$ cat src/rtl/watch_pkg.sv
// Shared definitions for the multi-mode watch: mode encoding, BCD digit width
// and a single-digit BCD increment helper.
package watch_pkg;

  typedef enum logic [1:0] {
    WATCH  = 2'd0,
    CHANGE = 2'd1,
    CHRONO = 2'd2
  } state_e;

  localparam int DIGIT_W = 4;

  function automatic logic [DIGIT_W-1:0] bcd_inc(input logic [DIGIT_W-1:0] d);
    return (d >= 4'd9) ? 4'd0 : d + 4'd1;
  endfunction

endpackage

$ cat src/rtl/bcd_counter.sv
// Multi-digit BCD counter with ripple carry, synchronous clear and a
// single-digit increment (mod 10, no carry) used for manual time setting.
module bcd_counter
  import watch_pkg::*;
#(
  parameter int NUM_DIGITS = 4,
  parameter int SEL_W      = 3
) (
  input  logic                          clk,
  input  logic                          rst,
  input  logic                          inc,
  input  logic                          clr,
  input  logic                          ld_en,
  input  logic [SEL_W-1:0]              ld_idx,
  output logic [DIGIT_W*NUM_DIGITS-1:0] value
);

  logic [DIGIT_W*NUM_DIGITS-1:0] value_q, value_d;
  logic                          carry;

  // Clear beats a digit load, which beats a counting increment.
  always_comb begin
    value_d = value_q;
    carry   = 1'b0;
    if (clr) begin
      value_d = '0;
    end else if (ld_en) begin
      for (int i = 0; i < NUM_DIGITS; i++) begin
        if (ld_idx == SEL_W'(i)) begin
          value_d[i*DIGIT_W +: DIGIT_W] = bcd_inc(value_q[i*DIGIT_W +: DIGIT_W]);
        end
      end
    end else if (inc) begin
      carry = 1'b1;
      for (int i = 0; i < NUM_DIGITS; i++) begin
        if (carry) begin
          value_d[i*DIGIT_W +: DIGIT_W] = bcd_inc(value_q[i*DIGIT_W +: DIGIT_W]);
          carry = (value_q[i*DIGIT_W +: DIGIT_W] == 4'd9);
        end
      end
    end
  end

  always_ff @(posedge clk or posedge rst) begin
    if (rst) begin
      value_q <= '0;
    end else begin
      value_q <= value_d;
    end
  end

  assign value = value_q;

endmodule

$ cat src/rtl/watch_fsm_multi.sv
// Three-mode digital watch: time keeping, time setting and stopwatch.
// Define WATCH_LAP_EN to add a lap-hold display freeze in stopwatch mode.
//
// state  | meaning
// WATCH  | show time, time counts on tick
// CHANGE | time frozen; start selects digit, adjust bumps selected digit
// CHRONO | show stopwatch; start runs/stops, adjust clears (or laps)
module watch_fsm_multi
  import watch_pkg::*;
#(
  parameter int NUM_DIGITS = 4,
  parameter int SEL_W      = 3
) (
  input  logic                          clk,
  input  logic                          rst,
  input  logic                          timer_tick,
  input  logic                          btn_mode,
  input  logic                          btn_start,
  input  logic                          btn_adjust,
  output logic [DIGIT_W*NUM_DIGITS-1:0] display_out,
  output logic                          status_watch_out,
  output logic                          status_change_out,
  output logic                          status_chrono_out,
  output logic [SEL_W-1:0]              sel_digit_out,
  output logic                          chrono_running_out
);

  localparam int               VAL_W    = DIGIT_W * NUM_DIGITS;
  localparam logic [SEL_W-1:0] SEL_LAST = SEL_W'(NUM_DIGITS - 1);

  state_e             state_q, state_d;
  logic [SEL_W-1:0]   sel_q, sel_d;
  logic               running_q, running_d;
  logic [2:0]         btn_prev_q, btn_prev_d;
  logic               armed_q, armed_d;
  logic [VAL_W-1:0]   display_q, display_d;

  logic [2:0]         btn_edge;
  logic               mode_edge, start_edge, adj_edge;
  logic               w_inc, w_ld, c_inc, c_clr;
  logic [VAL_W-1:0]   watch_val, chrono_val;

`ifdef WATCH_LAP_EN
  logic               lap_q, lap_d;
  logic [VAL_W-1:0]   lap_val_q, lap_val_d;
`endif

  always_comb begin
    btn_prev_d = {btn_adjust, btn_start, btn_mode};
    armed_d    = 1'b1;
    // The first cycle after reset only samples levels, so a button that is
    // already held at release acts only on its next rising edge.
    btn_edge   = armed_q ? (btn_prev_d & ~btn_prev_q) : 3'b000;
    mode_edge  = btn_edge[0];
    start_edge = btn_edge[1];
    adj_edge   = btn_edge[2];

    state_d   = state_q;
    sel_d     = sel_q;
    running_d = running_q;
    w_inc     = 1'b0;
    w_ld      = 1'b0;
    c_clr     = 1'b0;
    c_inc     = timer_tick & running_q;

    case (state_q)
      WATCH: begin
        if (mode_edge) state_d = CHANGE;
        w_inc = timer_tick;
      end
      CHANGE: begin
        if (mode_edge) state_d = CHRONO;
        if (start_edge) sel_d = (sel_q == SEL_LAST) ? '0 : sel_q + 1'b1;
        w_ld = adj_edge;
      end
      CHRONO: begin
        if (mode_edge) state_d = WATCH;
        w_inc = timer_tick;
        if (start_edge) running_d = ~running_q;
        c_clr = adj_edge & ~running_q;
      end
      default: state_d = WATCH;
    endcase

`ifdef WATCH_LAP_EN
    lap_d     = lap_q;
    lap_val_d = lap_val_q;
    if ((state_q == CHRONO) && adj_edge && running_q) begin
      lap_d = ~lap_q;
      if (!lap_q) lap_val_d = chrono_val;
    end
    if ((state_d != CHRONO) || (running_q && !running_d)) lap_d = 1'b0;

    display_d = (state_q != CHRONO) ? watch_val :
                (lap_q ? lap_val_q : chrono_val);
`else
    display_d = (state_q == CHRONO) ? chrono_val : watch_val;
`endif
  end

  always_ff @(posedge clk or posedge rst) begin
    if (rst) begin
      state_q    <= WATCH;
      sel_q      <= '0;
      running_q  <= 1'b0;
      btn_prev_q <= '0;
      armed_q    <= 1'b0;
      display_q  <= '0;
    end else begin
      state_q    <= state_d;
      sel_q      <= sel_d;
      running_q  <= running_d;
      btn_prev_q <= btn_prev_d;
      armed_q    <= armed_d;
      display_q  <= display_d;
    end
  end

`ifdef WATCH_LAP_EN
  always_ff @(posedge clk or posedge rst) begin
    if (rst) begin
      lap_q     <= 1'b0;
      lap_val_q <= '0;
    end else begin
      lap_q     <= lap_d;
      lap_val_q <= lap_val_d;
    end
  end
`endif

  bcd_counter #(.NUM_DIGITS(NUM_DIGITS), .SEL_W(SEL_W)) u_watch (
    .clk    (clk),
    .rst    (rst),
    .inc    (w_inc),
    .clr    (1'b0),
    .ld_en  (w_ld),
    .ld_idx (sel_q),
    .value  (watch_val)
  );

  bcd_counter #(.NUM_DIGITS(NUM_DIGITS), .SEL_W(SEL_W)) u_chrono (
    .clk    (clk),
    .rst    (rst),
    .inc    (c_inc),
    .clr    (c_clr),
    .ld_en  (1'b0),
    .ld_idx ('0),
    .value  (chrono_val)
  );

  assign display_out        = display_q;
  assign status_change_out  = (state_q == CHANGE);
  assign status_chrono_out  = (state_q == CHRONO);
  assign status_watch_out   = ~(status_change_out | status_chrono_out);
  assign sel_digit_out      = sel_q;
  assign chrono_running_out = running_q;

endmodule

$ cat config.mk
export PLATFORM = asap7
export DESIGN_NAME = watch_fsm_multi
export DESIGN_NICKNAME = d
export VERILOG_FILES = /design/src/rtl/watch_pkg.sv /design/src/rtl/bcd_counter.sv /design/src/rtl/watch_fsm_multi.sv
export SDC_FILE = /design/constraint.sdc
export NUM_CORES = 1
export LEC_CHECK = 0
export ABC_CLOCK_PERIOD_IN_PS = 510
export BUFFER_PORTS_ARGS = -buffer_cell BUFx2_ASAP7_75t_R
export CAP_MARGIN = 5
export CORE_ASPECT_RATIO = 0.9
export CORE_UTILIZATION = 25
export CORNER = WC
export DETAILED_ROUTE_END_ITERATION = 10
export GPL_TIMING_DRIVEN = 0
export SYNTH_ARGS = -nofsm -noshare
export SYNTH_HDL_FRONTEND = slang
export SYNTH_SLANG_ARGS = --single-unit
$ cat constraint.sdc
# times in ps, capacitances in fF
create_clock -name clk -period 510 [get_ports clk]
set_clock_uncertainty 5 [all_clocks]
set_input_delay 76.5 -clock clk [delete_from_list [all_inputs] [get_ports clk]]
set_output_delay 76.5 -clock clk [all_outputs]
set_load 0.5 [all_outputs]
$ cat asap7_excerpts/config.mk
# Some lines of asap7/config.mk
# A value set with ?= is a default, which the design's own settings replace.
export DONT_USE_CELLS          = *x1p*_ASAP7* *xp*_ASAP7*
export DONT_USE_CELLS          += SDF* ICG*
export IO_PLACER_H             ?= M4
export IO_PLACER_V             ?= M5
export MIN_ROUTING_LAYER       ?= M2
export MIN_CLK_ROUTING_LAYER   ?= M4
export MAX_ROUTING_LAYER       ?= M7
$ cat asap7_excerpts/tech.lef
# Some lines of asap7/lef/asap7_tech_1x_201209.lef
LAYER M2
  TYPE ROUTING ;
  DIRECTION HORIZONTAL ;
  WIDTH 0.018 ;
  PITCH 0.045 0.036 ;
END M2
LAYER M3
  TYPE ROUTING ;
  DIRECTION VERTICAL ;
  PITCH 0.036 ;
  WIDTH 0.018 ;
END M3
LAYER M4
  TYPE ROUTING ;
  DIRECTION HORIZONTAL ;
  PITCH 0.048 ;
  WIDTH 0.024 ;
END M4
LAYER M5
  TYPE ROUTING ;
  DIRECTION VERTICAL ;
  PITCH 0.048 ;
  WIDTH 0.024 ;
END M5
LAYER M6
  TYPE ROUTING ;
  DIRECTION HORIZONTAL ;
  PITCH 0.064 ;
  WIDTH 0.032 ;
END M6
LAYER M7
  TYPE ROUTING ;
  DIRECTION VERTICAL ;
  PITCH 0.064 ;
  WIDTH 0.032 ;
  TYPE ROUTING ;
  DIRECTION VERTICAL ;
END M7
# Some lines of asap7/lef/asap7sc7p5t_28_R_1x_220121a.lef
SITE asap7sc7p5t
  CLASS CORE ;
  SIZE 0.054 BY 0.270 ;
END asap7sc7p5t
$ cat asap7_excerpts/setRC.tcl
# Some lines of asap7/setRC.tcl
# Resistance in kohm and capacitance in fF, per um of wire. Final timing uses extracted values instead.
set_layer_rc -layer M2 -resistance 4.62311E-02 -capacitance 1.84542E-01
set_layer_rc -layer M3 -resistance 3.63251E-02 -capacitance 1.53955E-01
set_layer_rc -layer M4 -resistance 2.03083E-02 -capacitance 1.89434E-01
set_layer_rc -layer M5 -resistance 1.93005E-02 -capacitance 1.71593E-01
set_layer_rc -layer M6 -resistance 1.18619E-02 -capacitance 1.76146E-01
set_layer_rc -layer M7 -resistance 1.25311E-02 -capacitance 1.47030E-01
set_wire_rc -signal -resistance 3.23151E-02 -capacitance 1.73323E-01
set_wire_rc -clock -resistance 5.13971E-02 -capacitance 1.44549E-01
$ cat asap7_excerpts/cells.lib
/* Excerpt of the cell library that the flow read, with its values unchanged. It holds, for a
   selection of cell families, the type with the most instances after synthesis of run 1. Some cells
   of the worst setup path after synthesis of run 1 are included. Some of that path's arcs have
   their delay table, in full. Of an arc's conditions, only those that set its delay on the path are
   kept. Units and nominal conditions, the same in each file, are given once. Everything else is
   left out. */
/* asap7/lib/NLDM/asap7sc7p5t_AO_RVT_SS_nldm_211120.lib.gz */
library (asap7sc7p5t_AO_RVT_SS_nldm_211120) {
  delay_model : table_lookup;
  capacitive_load_unit (1,ff);
  leakage_power_unit : "1pW";
  time_unit : "1ps";
  voltage_unit : "1V";
  input_threshold_pct_fall : 50;
  input_threshold_pct_rise : 50;
  nom_temperature : 100;
  nom_voltage : 0.63;
  output_threshold_pct_fall : 50;
  output_threshold_pct_rise : 50;
  slew_lower_threshold_pct_fall : 10;
  slew_lower_threshold_pct_rise : 10;
  slew_upper_threshold_pct_fall : 90;
  slew_upper_threshold_pct_rise : 90;
  operating_conditions (PVT_0P63V_100C) {
    process : 1;
    temperature : 100;
    voltage : 0.63;
  }
  lu_table_template (delay_template_7x7_x1) {
    variable_1 : input_net_transition;
    variable_2 : total_output_net_capacitance;
  }
  cell (AO21x1_ASAP7_75t_R) {
    area : 0.08748;
    leakage_power () {
      value : 1595.57;
    }
    pin (Y) {
      direction : output;
      function : "(A1 * A2) + (B)";
    }
    pin (A1) {
      direction : input;
      capacitance : 0.514506;
    }
    pin (A2) {
      direction : input;
      capacitance : 0.528252;
    }
    pin (B) {
      direction : input;
      capacitance : 0.529141;
    }
  }
  cell (AO32x1_ASAP7_75t_R) {
    area : 0.11664;
    pin (Y) {
      direction : output;
      function : "(A1 * A2 * A3) + (B1 * B2)";
      timing () {
        related_pin : "B1";
        timing_sense : positive_unate;
        timing_type : combinational;
        when : "(A1 * A2 * !A3 * B2)";
        cell_fall (delay_template_7x7_x1) {
          index_1 ("5, 10, 20, 40, 80, 160, 320");
          index_2 ("0.72, 1.44, 2.88, 5.76, 11.52, 23.04, 46.08");
          values ( \
            "42.4077, 47.6531, 56.3543, 71.5265, 100.015, 156, 267.51", \
            "43.5939, 48.8593, 57.5465, 72.7447, 101.227, 157.206, 268.717", \
            "46.2675, 51.5442, 60.2453, 75.4225, 103.915, 159.905, 271.419", \
            "52.4547, 57.7129, 66.4182, 81.6051, 110.09, 166.094, 277.609", \
            "63.6341, 69.0472, 77.8756, 93.0888, 121.569, 177.592, 289.085", \
            "79.5683, 85.2934, 94.5425, 110.24, 139.163, 195.131, 306.596", \
            "100.477, 106.765, 116.512, 132.692, 161.716, 218.307, 329.899" \
          );
        }
      }
    }
    pin (A1) {
      direction : input;
      capacitance : 0.466978;
    }
    pin (A2) {
      direction : input;
      capacitance : 0.382854;
    }
    pin (A3) {
      direction : input;
      capacitance : 0.431154;
    }
    pin (B1) {
      direction : input;
      capacitance : 0.415392;
    }
    pin (B2) {
      direction : input;
      capacitance : 0.373094;
    }
  }
}
/* asap7/lib/NLDM/asap7sc7p5t_INVBUF_RVT_SS_nldm_220122.lib.gz */
library (asap7sc7p5t_INVBUF_RVT_SS_nldm_211120) {
  lu_table_template (delay_template_7x7_x1) {
    variable_1 : input_net_transition;
    variable_2 : total_output_net_capacitance;
  }
  cell (BUFx3_ASAP7_75t_R) {
    area : 0.08748;
    pin (Y) {
      direction : output;
      function : "A";
      timing () {
        related_pin : "A";
        timing_sense : positive_unate;
        timing_type : combinational;
        cell_fall (delay_template_7x7_x1) {
          index_1 ("5, 10, 20, 40, 80, 160, 320");
          index_2 ("1.44, 2.88, 5.76, 11.52, 23.04, 46.08, 92.16");
          values ( \
            "24.8193, 28.1881, 33.8516, 43.8214, 62.7618, 100.097, 174.548", \
            "26.432, 29.8185, 35.4588, 45.4512, 64.3912, 101.754, 176.216", \
            "30.0864, 33.4763, 39.1304, 49.1311, 68.0859, 105.434, 179.877", \
            "37.0392, 40.4033, 46.0787, 56.0753, 74.8951, 112.239, 186.67", \
            "47.6339, 51.3206, 57.2445, 67.4644, 86.3942, 123.388, 197.774", \
            "61.529, 65.5229, 72.0153, 82.5057, 101.724, 138.992, 212.794", \
            "79.2514, 83.8899, 91.0093, 102.165, 121.673, 158.937, 233.361" \
          );
        }
      }
    }
    pin (A) {
      direction : input;
      capacitance : 0.587707;
    }
  }
  cell (INVx1_ASAP7_75t_R) {
    area : 0.04374;
    leakage_power () {
      value : 707.158;
    }
    pin (Y) {
      direction : output;
      function : "!A";
    }
    pin (A) {
      direction : input;
      capacitance : 0.578766;
    }
  }
}
/* asap7/lib/NLDM/asap7sc7p5t_OA_RVT_SS_nldm_211120.lib.gz */
library (asap7sc7p5t_OA_RVT_SS_nldm_211120) {
  cell (OA21x2_ASAP7_75t_R) {
    area : 0.10206;
    leakage_power () {
      value : 2495.68;
    }
    pin (Y) {
      direction : output;
      function : "(A1 * B) + (A2 * B)";
    }
    pin (A1) {
      direction : input;
      capacitance : 0.513005;
    }
    pin (A2) {
      direction : input;
      capacitance : 0.542924;
    }
    pin (B) {
      direction : input;
      capacitance : 0.531608;
    }
  }
}
/* asap7/lib/NLDM/asap7sc7p5t_SEQ_RVT_SS_nldm_220123.lib */
library (asap7sc7p5t_SEQ_RVT_SS_nldm_220123) {
  cell (DFFASRHQNx1_ASAP7_75t_R) {
    area : 0.37908;
    leakage_power () {
      value : 4004.39;
    }
    pin (QN) {
      direction : output;
      function : "IQN";
    }
    pin (CLK) {
      direction : input;
      capacitance : 0.433982;
    }
    pin (D) {
      direction : input;
      capacitance : 0.527811;
    }
    pin (RESETN) {
      direction : input;
      capacitance : 0.704025;
    }
    pin (SETN) {
      direction : input;
      capacitance : 1.02641;
    }
    ff (IQN,IQNN) {
      clear : "!SETN";
      clocked_on : "CLK";
      next_state : "!D";
      preset : "!RESETN";
    }
  }
}
/* asap7/lib/NLDM/asap7sc7p5t_SIMPLE_RVT_SS_nldm_211120.lib.gz */
library (asap7sc7p5t_SIMPLE_RVT_SS_nldm_211120) {
  cell (NOR2x1_ASAP7_75t_R) {
    area : 0.08748;
    leakage_power () {
      value : 1352.53;
    }
    pin (Y) {
      direction : output;
      function : "(!A * !B)";
    }
    pin (A) {
      direction : input;
      capacitance : 0.940205;
    }
    pin (B) {
      direction : input;
      capacitance : 0.955654;
    }
  }
}
-- Cells and area after synthesis of run 1, for the excerpt's cell types
- instances and area (cell ; count ; area of all instances (um2)):
    DFFASRHQNx1 ; 58 ; 21.987
    INVx1 ; 58 ; 2.537
    OA21x2 ; 34 ; 3.470
    NOR2x1 ; 24 ; 2.100
    AO21x1 ; 22 ; 1.925
    AO32x1 ; 5 ; 0.583
    BUFx3 ; 1 ; 0.087
    types not in the excerpt (23) ; 144 ; 14.493
    all cells ; 346 ; 47.181

-- Cell delays on the worst setup path before layout of run 1
OpenSTA, ideal clock, no wires.
- kind: register to register
- launch clock arrival: 0.0 ps
- arc by arc (cell ; pins ; edges ; input slew (ps) ; fanout ; load (fF) ; cell delay (ps)):
    DFFASRHQNx1 ; CLK to QN ; rise to rise ; 0.0 ; 5 ; 2.98 ; 95.9
    INVx1 ; A to Y ; rise to fall ; 63.5 ; 4 ; 1.80 ; 31.2
    OR5x1 ; D to Y ; fall to fall ; 33.1 ; 1 ; 0.47 ; 72.3
    OR5x1 ; E to Y ; fall to fall ; 23.8 ; 6 ; 3.67 ; 97.6
    AO32x1 ; B2 to Y ; fall to fall ; 56.5 ; 1 ; 0.42 ; 56.1
    AO32x1 ; B1 to Y ; fall to fall ; 16.3 ; 1 ; 0.59 ; 44.3
    BUFx3 ; A to Y ; fall to fall ; 17.4 ; 1 ; 0.52 ; 27.0
- arrival time: 424.4 ps
- data required time: 494.1 ps
- slack: 69.7 ps

==> results.md, run 1 <==
- Status: complete, no violations
- Core footprint: 183 µm²
- Tcrit/Tclk final: 95.4%
- GRT Util Overall: 4.76%
- Full die area: 248 µm²
- DRT Wirelength: 944 µm
- WP data arrival: 405 ps
- DRT Pass-1 Iters: 3
- CP required: 429 ps
- Wire length of the first global-routing pass: 1520 µm
- Clock net sink count: 58
- Worst VDD drop: 1650 µV
- Pwr/cell area: 7930 nW/µm²
- Clock buffer depth: 2
- I/O pins: 29
- Die Width: 16.5 µm
- Layout area overhead: 21.1%
- Worst-skew pair later-pin latency: 89 ps
- Fillcell total: 830
- Die Height: 15.0 µm
- Max FO, Critical Path: 10
- Yosys reg bits: 58
- Ranking of synthesized cells by area: DFFASRHQNx1, OA21x2, INVx1
- Core Rows: 47
- Sequential area share after synthesis: 46.6%
- Initial Util: 25.8%
- Placed Cells: 527
- Ys flop type: DFFASRHQNx1
- Unrepaired setup endpoints after global routing: false
- Diode count: 0
- Final routed DRC violation total: 0
- Final core area utilization: 31.2%
- Synthesized instance count: 346
- Most frequent cells in the layout: TIEHIx1, DFFASRHQNx1, INVx1, BUFx2, OA21x2
- Critical Path End Type: primary output
- Buffers added on ports: 27
- Synth warn: 1
- Setup tns final: 0 ps
- M3 routed WL: 418 µm
- Pin count of the biggest net entering global routing: 31
- Fmax: 2.06 GHz
- Initial DRC Count: 83
- Post-route setup slack: 23.6 ps
- Reg clk slew, reported paths: 31 ps
- Crit start category: register
- Wire per inst: 1.73 µm
- Cell Area, Synth: 47.2 µm²
- Commonest non-fill, non-tap cell in the layout: TIEHIx1
- CTS tree: done
- DR vias/cell: 6.28
- Critical path class: reg -> out
- Post-placement setup slack: 37.2 ps
- Total CTS buffers: 9
- Post-DRT Antenna Nets: 0
- Post-route M2 wirelength: 424 µm
- Cell taking the most area after synthesis: DFFASRHQNx1
- Slew Limit Fails: 0
- Share of layout cells above drive strength 1: 28.3%
- CTS HTree Levels: 3
- Synth unique cells: 30
- Vias in the first global route: 3086
- Post-CTS Setup Inserts: 0
- Rel. slew slack: 63.8%
- HP Class: in -> reg
- Final Hold Viols: 0
- Minimum clock period after layout: 486 ps
- Syn Area/Cell: 0.136 µm²
- DR vias: 3430
- Final #Nets: 453
- Global placer's final weighted congestion: 0.553
- Worst-margin pin slew: 116 ps
- CTS root buf: BUFx4
- Final number of setup-violating endpoints: 0
- Share of Yosys cell area claimed by the top area cell type: 46.6%
- Fraction of registers with async set/reset: 100%
- Grt ovf: 0
- Worst hold slack: 9.87 ps
- Leakage: 567 nW
- Max-cap violations: 0
- M4 wire length: 89 µm
- DPL Wire Length: 719 µm
- Final Instance Count excl. Fillers: 546
[path summary, 6_finish.rpt]
kind / from / to / slack [ps] / depth (start not counted)
worst max-delay path: state_q[0]$_DFFE_PP0P_ / status_watch_out / 24 / 6
worst min register to register: u_watch.value[7]$_DFFE_PP0P_ / u_watch.value[7]$_DFFE_PP0P_ / 93 / 1
max in group asynchronous: rst / sel_digit_out[2]$_DFFE_PP0P_ / 415 / 4
worst max register to register: u_watch.value[10]$_DFFE_PP0P_ / u_watch.value[15]$_DFFE_PP0P_ / 31 / 6
worst min-delay path: btn_mode / btn_prev_q[0]$_DFF_PP0_ / 10 / 2
min in group asynchronous: rst / u_chrono.value[13]$_DFFE_PP0P_ / 11 / 3
[cell families after synthesis]
| group | synth area share (%) |
|---|---|
| simple gates | 25.3 |
| other cells | 0.0927 |
| compound gates | 18.4 |
| buf+inv | 8.28 |
| xor+xnor | 1.36 |
| flops | 46.6 |
[critical path: stages, from the launching register on]
cell,delay (ps)
DFFASRHQNx1,95
BUFx6f,40
INVx1,18
BUFx2,50
AND2x2,53
NOR2x1,23
BUFx2,34
[flip-flops by register name, indices dropped and copies added (netlist names)]
name                count
armed_q                 1
btn_prev_q              3
chrono_running_out      1
display_out            16
sel_digit_out           3
state_q                 2
u_chrono.value         16
u_watch.value          16
[metrics by stage]
step	power, W	area, µm²
global route	0.000473	57.1
finish	0.000453	57.1
CTS	0.000456	57.1
floorplan	0.000327	49.7
detailed placement	0.000370	55.1
global placement	0.000366	54.4
[synthesized netlist by cell type (2+ instances only)]
| library cell | number |
|---|---|
| AND2x2 | 19 |
| AND3x1 | 20 |
| AND4x1 | 15 |
| AND5x1 | 4 |
| AO21x1 | 22 |
| AO22x1 | 2 |
| AO32x1 | 5 |
| AOI211x1 | 2 |
| AOI21x1 | 7 |
| AOI22x1 | 2 |
| BUFx2 | 12 |
| DFFASRHQNx1 | 58 |
| INVx1 | 58 |
| NAND2x1 | 12 |
| NOR2x1 | 24 |
| OA211x2 | 4 |
| OA21x2 | 34 |
| OAI21x1 | 3 |
| OR2x2 | 2 |
| OR3x1 | 22 |
| OR5x1 | 7 |
| XNOR2x2 | 4 |
[area by class of cell]
type	instances	area, µm²	area share [%]
Tie cell	59	2.58	4.52
Buffer	14	1.30	2.27
Multi-Input combinational cell	214	21.2	37.2
Clock inverter	3	0.233	0.408
Clock buffer	13	1.57	2.76
Tap cell	94	2.74	4.80
Timing Repair Buffer	33	2.90	5.08
Sequential cell	58	22.0	38.5
Inverter	58	2.57	4.49
[power by group]
group | leakage (nW) | internal (W) | total, W | switching (W)
logic | 390 | 0.0000938 | 0.000184 | 0.0000898
registers | 145 | 0.000145 | 0.000184 | 0.0000381
clock network | 31.1 | 0.0000462 | 0.0000852 | 0.0000391
total | 567 | 0.000285 | 0.000453 | 0.000167
[routing by layer]
metal | track usage, % | share of wire (%)
M7 | 0 | 0
M6 | 0 | 0
M5 | 0.922 | 1.3
M4 | 2.01 | 9.4
M3 | 8.30 | 44
M2 | 12.2 | 45
[timing repair]
| item | 4_1_cts | 5_1_grt |
|---|---|---|
| gates resized for setup | 0 | 0 |
| hold buffers | 4 | 0 |
| endpoints found under the hold margin | 5 | 0 |
| setup endpoints to repair | 1 | 0 |
Power figures use the tool's default switching activity.
==> run 2: changes to the inputs <==
--- a/config.mk
+++ b/config.mk
@@ -5,6 +5,7 @@
 export SDC_FILE = /design/constraint.sdc
 export NUM_CORES = 1
 export LEC_CHECK = 0
+export ABC_AREA = 1
 export ABC_CLOCK_PERIOD_IN_PS = 510
 export BUFFER_PORTS_ARGS = -buffer_cell BUFx2_ASAP7_75t_R
 export CAP_MARGIN = 5
==> run 2 against run 1 <==
Net effect: synthesized cell count rose by 9.2%; critical endpoint unchanged; routed wire length fell by 7.2%; first-iteration DRC count fell by 27%; highest routed layer unchanged; core utilization fell by 0.38 points; combinational power rose by 31%; sequential share of layout area fell by 2.5 points; register-to-register slack improved by 51 ps; global-route usage fell by 0.41 points; via count fell by 3.1%; total power rose by 14%; die area rose by 6.8%.
==> results.md, run 2 <==
- Sequential area share after synthesis: 43.2%
- PostCTS Resize Cnt: 0
- Synth warn: 1
- Clock net sink count: 58
- Final Instance Count excl. Fillers: 584
- P_sw: 0.000200 W
- Max-cap violations: 0
- Worst-margin pin slew: 145 ps
- Total Power: 0.000514 W
- Cell taking the most area after synthesis: DFFASRHQNx1
- Wire per inst: 1.50 µm
- DRT Pass-1 Iters: 4
- Int Power: 0.000313 W
- Fillcell total: 932
- Fmax: 2.23 GHz
- Post-DRT Antenna Nets: 0
- CTS root buf: BUFx4
- Critical path class: reg -> out
- Slew Limit Fails: 0
- Synthesized instance count: 378
- Tcrit/Tclk final: 88.0%
- Core Rows: 49
- Final Hold Viols: 0
- Cell Area, Synth: 50.9 µm²
- DR vias/cell: 5.69
- Max FO, Critical Path: 7
- Worst-path cell chain: NAND2x2 > INVx1 > NOR2x1 > BUFx2
- I/O pins: 29
- Leakage: 602 nW
- Total CTS buffers: 9
- Layout area overhead: 20.0%
- Placed Cells: 564
- GRT Util Overall: 4.35%
- DRT Wirelength: 876 µm
- DPL Wire Length: 690 µm
- Syn Area/Cell: 0.135 µm²
- Commonest cells in the netlist: DFFASRHQNx1, NOR2x1, INVx1
- FF-to-FF path depth: 6
- CP required: 429 ps
- Final #Nets: 487
- Die Height: 15.5 µm
- Final number of setup-violating endpoints: 0
- Grt ovf: 0
- Pwr/cell area: 8420 nW/µm²
- Synth unique cells: 28
- HP Class: in -> reg
- DP Area: 59.0 µm²
- Seq pwr share: 37.1%
- Final routed DRC violation total: 0
- Sw frac: 39.0%
- CTS HTree Levels: 3
- DR vias: 3323
- Status: complete, no violations
- Unrepaired setup endpoints after global routing: false
- Initial Util: 25.7%
- Most frequent cells in the layout: TIEHIx1, NOR2x1, DFFASRHQNx1, INVx1, NAND2x1
- Core footprint: 198 µm²
- Ys flop type: DFFASRHQNx1
- Rel. slew slack: 54.6%
- Post-route setup slack: 61.4 ps
- WP data arrival: 367 ps
- Global placer's final weighted congestion: 0.550
- Diode count: 0
- Wire length of the first global-routing pass: 1490 µm
- Buffers added on ports: 28
- CTS tree: done
- Initial DRC Count: 61
- Vias in the first global route: 3224
- Fraction of registers with async set/reset: 100%
- Minimum clock period after layout: 449 ps
- Post-route M2 wirelength: 365 µm
- Die Width: 17.0 µm
- Hold Path Depth: 2
- Yosys reg bits: 58
- Design area: 61.0 µm²
- Post-CTS Setup Inserts: 0
- M3 routed WL: 427 µm
- M4 wire length: 66 µm
- Post-placement setup slack: 85.3 ps
- Commonest non-fill, non-tap cell in the layout: TIEHIx1
- Worst-skew pair later-pin latency: 88 ps
- R2r setup slk: 82 ps
- Crit-path max cell delay: 131 ps
- Worst VDD drop: 1920 µV
- Clock buffer depth: 2
- Crit start category: register
- Pin count of the biggest net entering global routing: 29
- Share of layout cells above drive strength 1: 22.6%
- Critical Path End Type: primary output
- Share of Yosys cell area claimed by the top area cell type: 43.2%
- Setup tns final: 0 ps
- Ranking of synthesized cells by area: DFFASRHQNx1, NOR2x1, NAND2x1
- Full die area: 265 µm²
- Power share of the combinational group: 46.9%
- Clock share of power: 16.0%
- Reg clk slew, reported paths: 30 ps
- Max stage delay cell, worst path: DFFASRHQNx1
## run 2: cell families after synthesis
group	synth area share [%]
flip-flops	43.2
XOR/XNOR	2.52
buffers and inverters	6.91
other	0.0860
AO/OA/AOI/OAI	17.8
AND/OR/NAND/NOR	29.5
## run 2: worst paths after layout
check / from / to
min in group asynchronous: rst / sel_digit_out[1]$_DFFE_PP0P_
min reg2reg: u_watch.value[6]$_DFFE_PP0P_ / u_watch.value[6]$_DFFE_PP0P_
max: state_q[0]$_DFFE_PP0P_ / status_watch_out
min: btn_start / btn_prev_q[1]$_DFF_PP0_
max in group asynchronous: rst / display_out[15]$_DFF_PP0_
max reg2reg: state_q[0]$_DFFE_PP0P_ / u_watch.value[5]$_DFFE_PP0P_
## run 2: final cells by class
cell class	count	area, µm²	area share [%]
clock buffers	15	1.69	2.77
plain buffers	9	0.802	1.31
flip-flops and latches	58	22.0	36.0
clock inverters	1	0.0729	0.119
well taps	98	2.86	4.68
multi-input cells	251	25.3	41.5
tie cells	59	2.58	4.23
inverters	59	2.74	4.49
repair buffers	34	2.97	4.87
## run 2: what timing repair did
| action | in CTS | in global routing |
|---|---|---|
| endpoints found under the hold margin | 12 | 0 |
| hold buffers | 4 | 0 |
| endpoints found under the setup margin | 0 | 0 |
## run 2: per-stage QoR
stage	hold WS [ps]	util, %
floorplan	52.6	-
global placement	82.7	29.5
detailed placement	82.8	29.8
CTS	8.07	30.8
global route	5.05	30.8
finish	11.7	30.8
## run 2: power by group through the flow
| stage | registers [W] | logic, W | clock network [W] |
|---|---|---|---|
| 2_1_floorplan | 0.000188 | 0.000203 | 0 |
| 3_3_place_gp | 0.000193 | 0.000237 | 0 |
| 3_5_place_dp | 0.000193 | 0.000241 | 0 |
| 4_1_cts | 0.000191 | 0.000243 | 0.0000840 |
| 5_1_grt | 0.000194 | 0.000257 | 0.0000880 |
| 6_report | 0.000191 | 0.000241 | 0.0000823 |
## run 2: critical path: cells and delay by family, from the launching register on
family                 cells  cell delay, ps
and+or+nand+nor            2              76
DFF                        1             131
buffers and inverters      2              71
## run 2: layer usage
metal	track usage, %	share of wire, %
M2	10.0	42
M5	1.02	1.8
M4	1.77	7.5
M7	0	0
M3	8.44	49
M6	0	0
==> run 3: changes to the inputs <==
--- a/config.mk
+++ b/config.mk
@@ -9,7 +9,6 @@
 export ABC_CLOCK_PERIOD_IN_PS = 510
 export BUFFER_PORTS_ARGS = -buffer_cell BUFx2_ASAP7_75t_R
 export CAP_MARGIN = 5
-export CORE_ASPECT_RATIO = 0.9
 export CORE_UTILIZATION = 25
 export CORNER = WC
 export DETAILED_ROUTE_END_ITERATION = 10
==> run 3 against run 2 <==
Net effect: routed wire length up 3.1%; register-to-register slack about the same; global-route usage up 0.17 points; first-iteration DRC count up 23%; critical endpoint unchanged; highest routed layer unchanged.
==> results.md, run 3 (same netlist as run 2, synthesis figures left out) <==
- Register area: 22.0 µm²
- Most frequent cells in the layout: TIEHIx1, NOR2x1, DFFASRHQNx1, INVx1, NAND2x1
- Max FO, Critical Path: 7
- Commonest non-fill, non-tap cell in the layout: TIEHIx1
- Critical path class: reg -> out
- I/O pins: 29
- Worst hold slack: 9.56 ps
- Die Width: 16.3 µm
- Worst-margin pin slew: 144 ps
- DRT Wirelength: 903 µm
- Slew Limit Fails: 0
- M3 routed WL: 444 µm
- Worst Path Buf+Inv: 2
- DR vias: 3288
- Grt ovf: 0
- Pin count of the biggest net entering global routing: 30
- Critical Path End Type: primary output
- Final core area utilization: 30.8%
- CTS tree: done
- Share of layout cells above drive strength 1: 22.6%
- Post-CTS Setup Inserts: 0
- Clock buffer depth: 2
- DPL Wire Length: 696 µm
- Post-DRT Antenna Nets: 0
- Final Instance Count excl. Fillers: 590
- Leakage: 608 nW
- CTS root buf: BUFx4
- Core footprint: 199 µm²
- Reg clk slew, reported paths: 29 ps
- Rel. slew slack: 54.9%
- Buffers added on ports: 28
- GRT Util Overall: 4.52%
- Layout area overhead: 20.8%
- Worst-path cell chain: NAND2x2 > INVx1 > NOR2x1 > BUFx2
- HP Class: in -> reg
- Final routed DRC violation total: 0
- Status: complete, no violations
- Core Rows: 52
- Max-cap violations: 0
- Clock net sink count: 58
- Initial Util: 25.5%
- Placed Cells: 570
- Setup tns final: 0 ps
- Final Hold Viols: 0
- Family with the most delay on the worst path: flip-flops
- Unrepaired setup endpoints after global routing: false
- Crit start category: register
- Initial DRC Count: 75
- Final #Nets: 487
- DR vias/cell: 5.57
- M4 wire length: 66 µm
- Wire per inst: 1.53 µm
- Global placer's final weighted congestion: 0.551
- Worst VDD drop: 1820 µV
- WP data arrival: 370 ps
- Fmax: 2.22 GHz
- Minimum clock period after layout: 451 ps
- Pwr/cell area: 8540 nW/µm²
- Tcrit/Tclk final: 88.5%
- CP required: 429 ps
- Post-route M2 wirelength: 377 µm
- Vias in the first global route: 3196
- Final number of setup-violating endpoints: 0
- Multi-input gate area: 25.3 µm²
- Total CTS buffers: 9
- Worst-skew pair later-pin latency: 91 ps
- DRT Pass-1 Iters: 4
- R2r setup slk: 83 ps
- Diode count: 0
- Full die area: 265 µm²
- Total Power: 0.000525 W
- Crit-path max cell delay: 131 ps
- Max stage delay cell, worst path: DFFASRHQNx1
- Wire length of the first global-routing pass: 1520 µm
- Fillcell total: 966
- CTS HTree Levels: 3
- Die Height: 16.3 µm
run 3: cell types whose count changed in the layout (fill, tap and decap cells not counted), sizes merged:
cell,delta
INV,-1
BUF,+1
run 3: worst paths after layout:
| check | startpoint | end | depth (start not counted) |
|---|---|---|---|
| max in group asynchronous | rst | u_watch.value[3]$_DFFE_PP0P_ | 4 |
| max reg2reg | state_q[0]$_DFFE_PP0P_ | u_chrono.value[14]$_DFFE_PP0P_ | 7 |
| max | state_q[0]$_DFFE_PP0P_ | status_watch_out | 4 |
| min reg2reg | u_watch.value[6]$_DFFE_PP0P_ | u_watch.value[6]$_DFFE_PP0P_ | 1 |
| min in group asynchronous | rst | display_out[13]$_DFF_PP0_ | 3 |
| min | btn_start | btn_prev_q[1]$_DFF_PP0_ | 2 |
run 3: layout make-up:
class                      instances  share of cell area [%]
multi-input combinational        251                    41.2
sequential                        58                    35.8
tap                              104                    4.94
timing repair buffer              34                    4.84
inverter                          59                    4.46
tie                               59                    4.20
clock buffer                      16                    3.25
buffer                             9                    1.31
run 3: worst register-to-register path, stage delays in order, from the launching register on:
cell         delay [ps]
DFFASRHQNx1         131
NAND2x2              56
NOR2x1               36
NAND2x2              34
BUFx4f               49
NAND2x1              26
OR2x2                40
AOI21x1              18
run 3: per-layer routing:
metal	up-vias	part of all wire (%)	GRT usage [%]
M1	1331	-	-
M2	1818	42	10.1
M3	117	49	8.65
M4	22	7.3	2.28
M5	0	1.6	1.08
M6	0	0	0
M7	-	0	0
run 3: per-stage QoR:
stage,instance area (µm²),setup slack (ps)
floorplan,53.4,118
global placement,58.5,53.7
detailed placement,59.2,86.9
CTS,61.4,52.3
global route,61.4,37.9
finish,61.4,58.8
run 3: what timing repair did:
item	CTS	global route
gates resized for setup	0	0
hold buffers	4	0
hold endpoints to repair	5	0
run 3: power by group:
group	internal (W)	switching [W]	total (W)	leakage, nW
Clock	0.0000558	0.0000369	0.0000927	35.1
Sequential	0.000151	0.0000399	0.000191	133
Combinational	0.000116	0.000125	0.000241	440
Total	0.000322	0.000202	0.000525	608
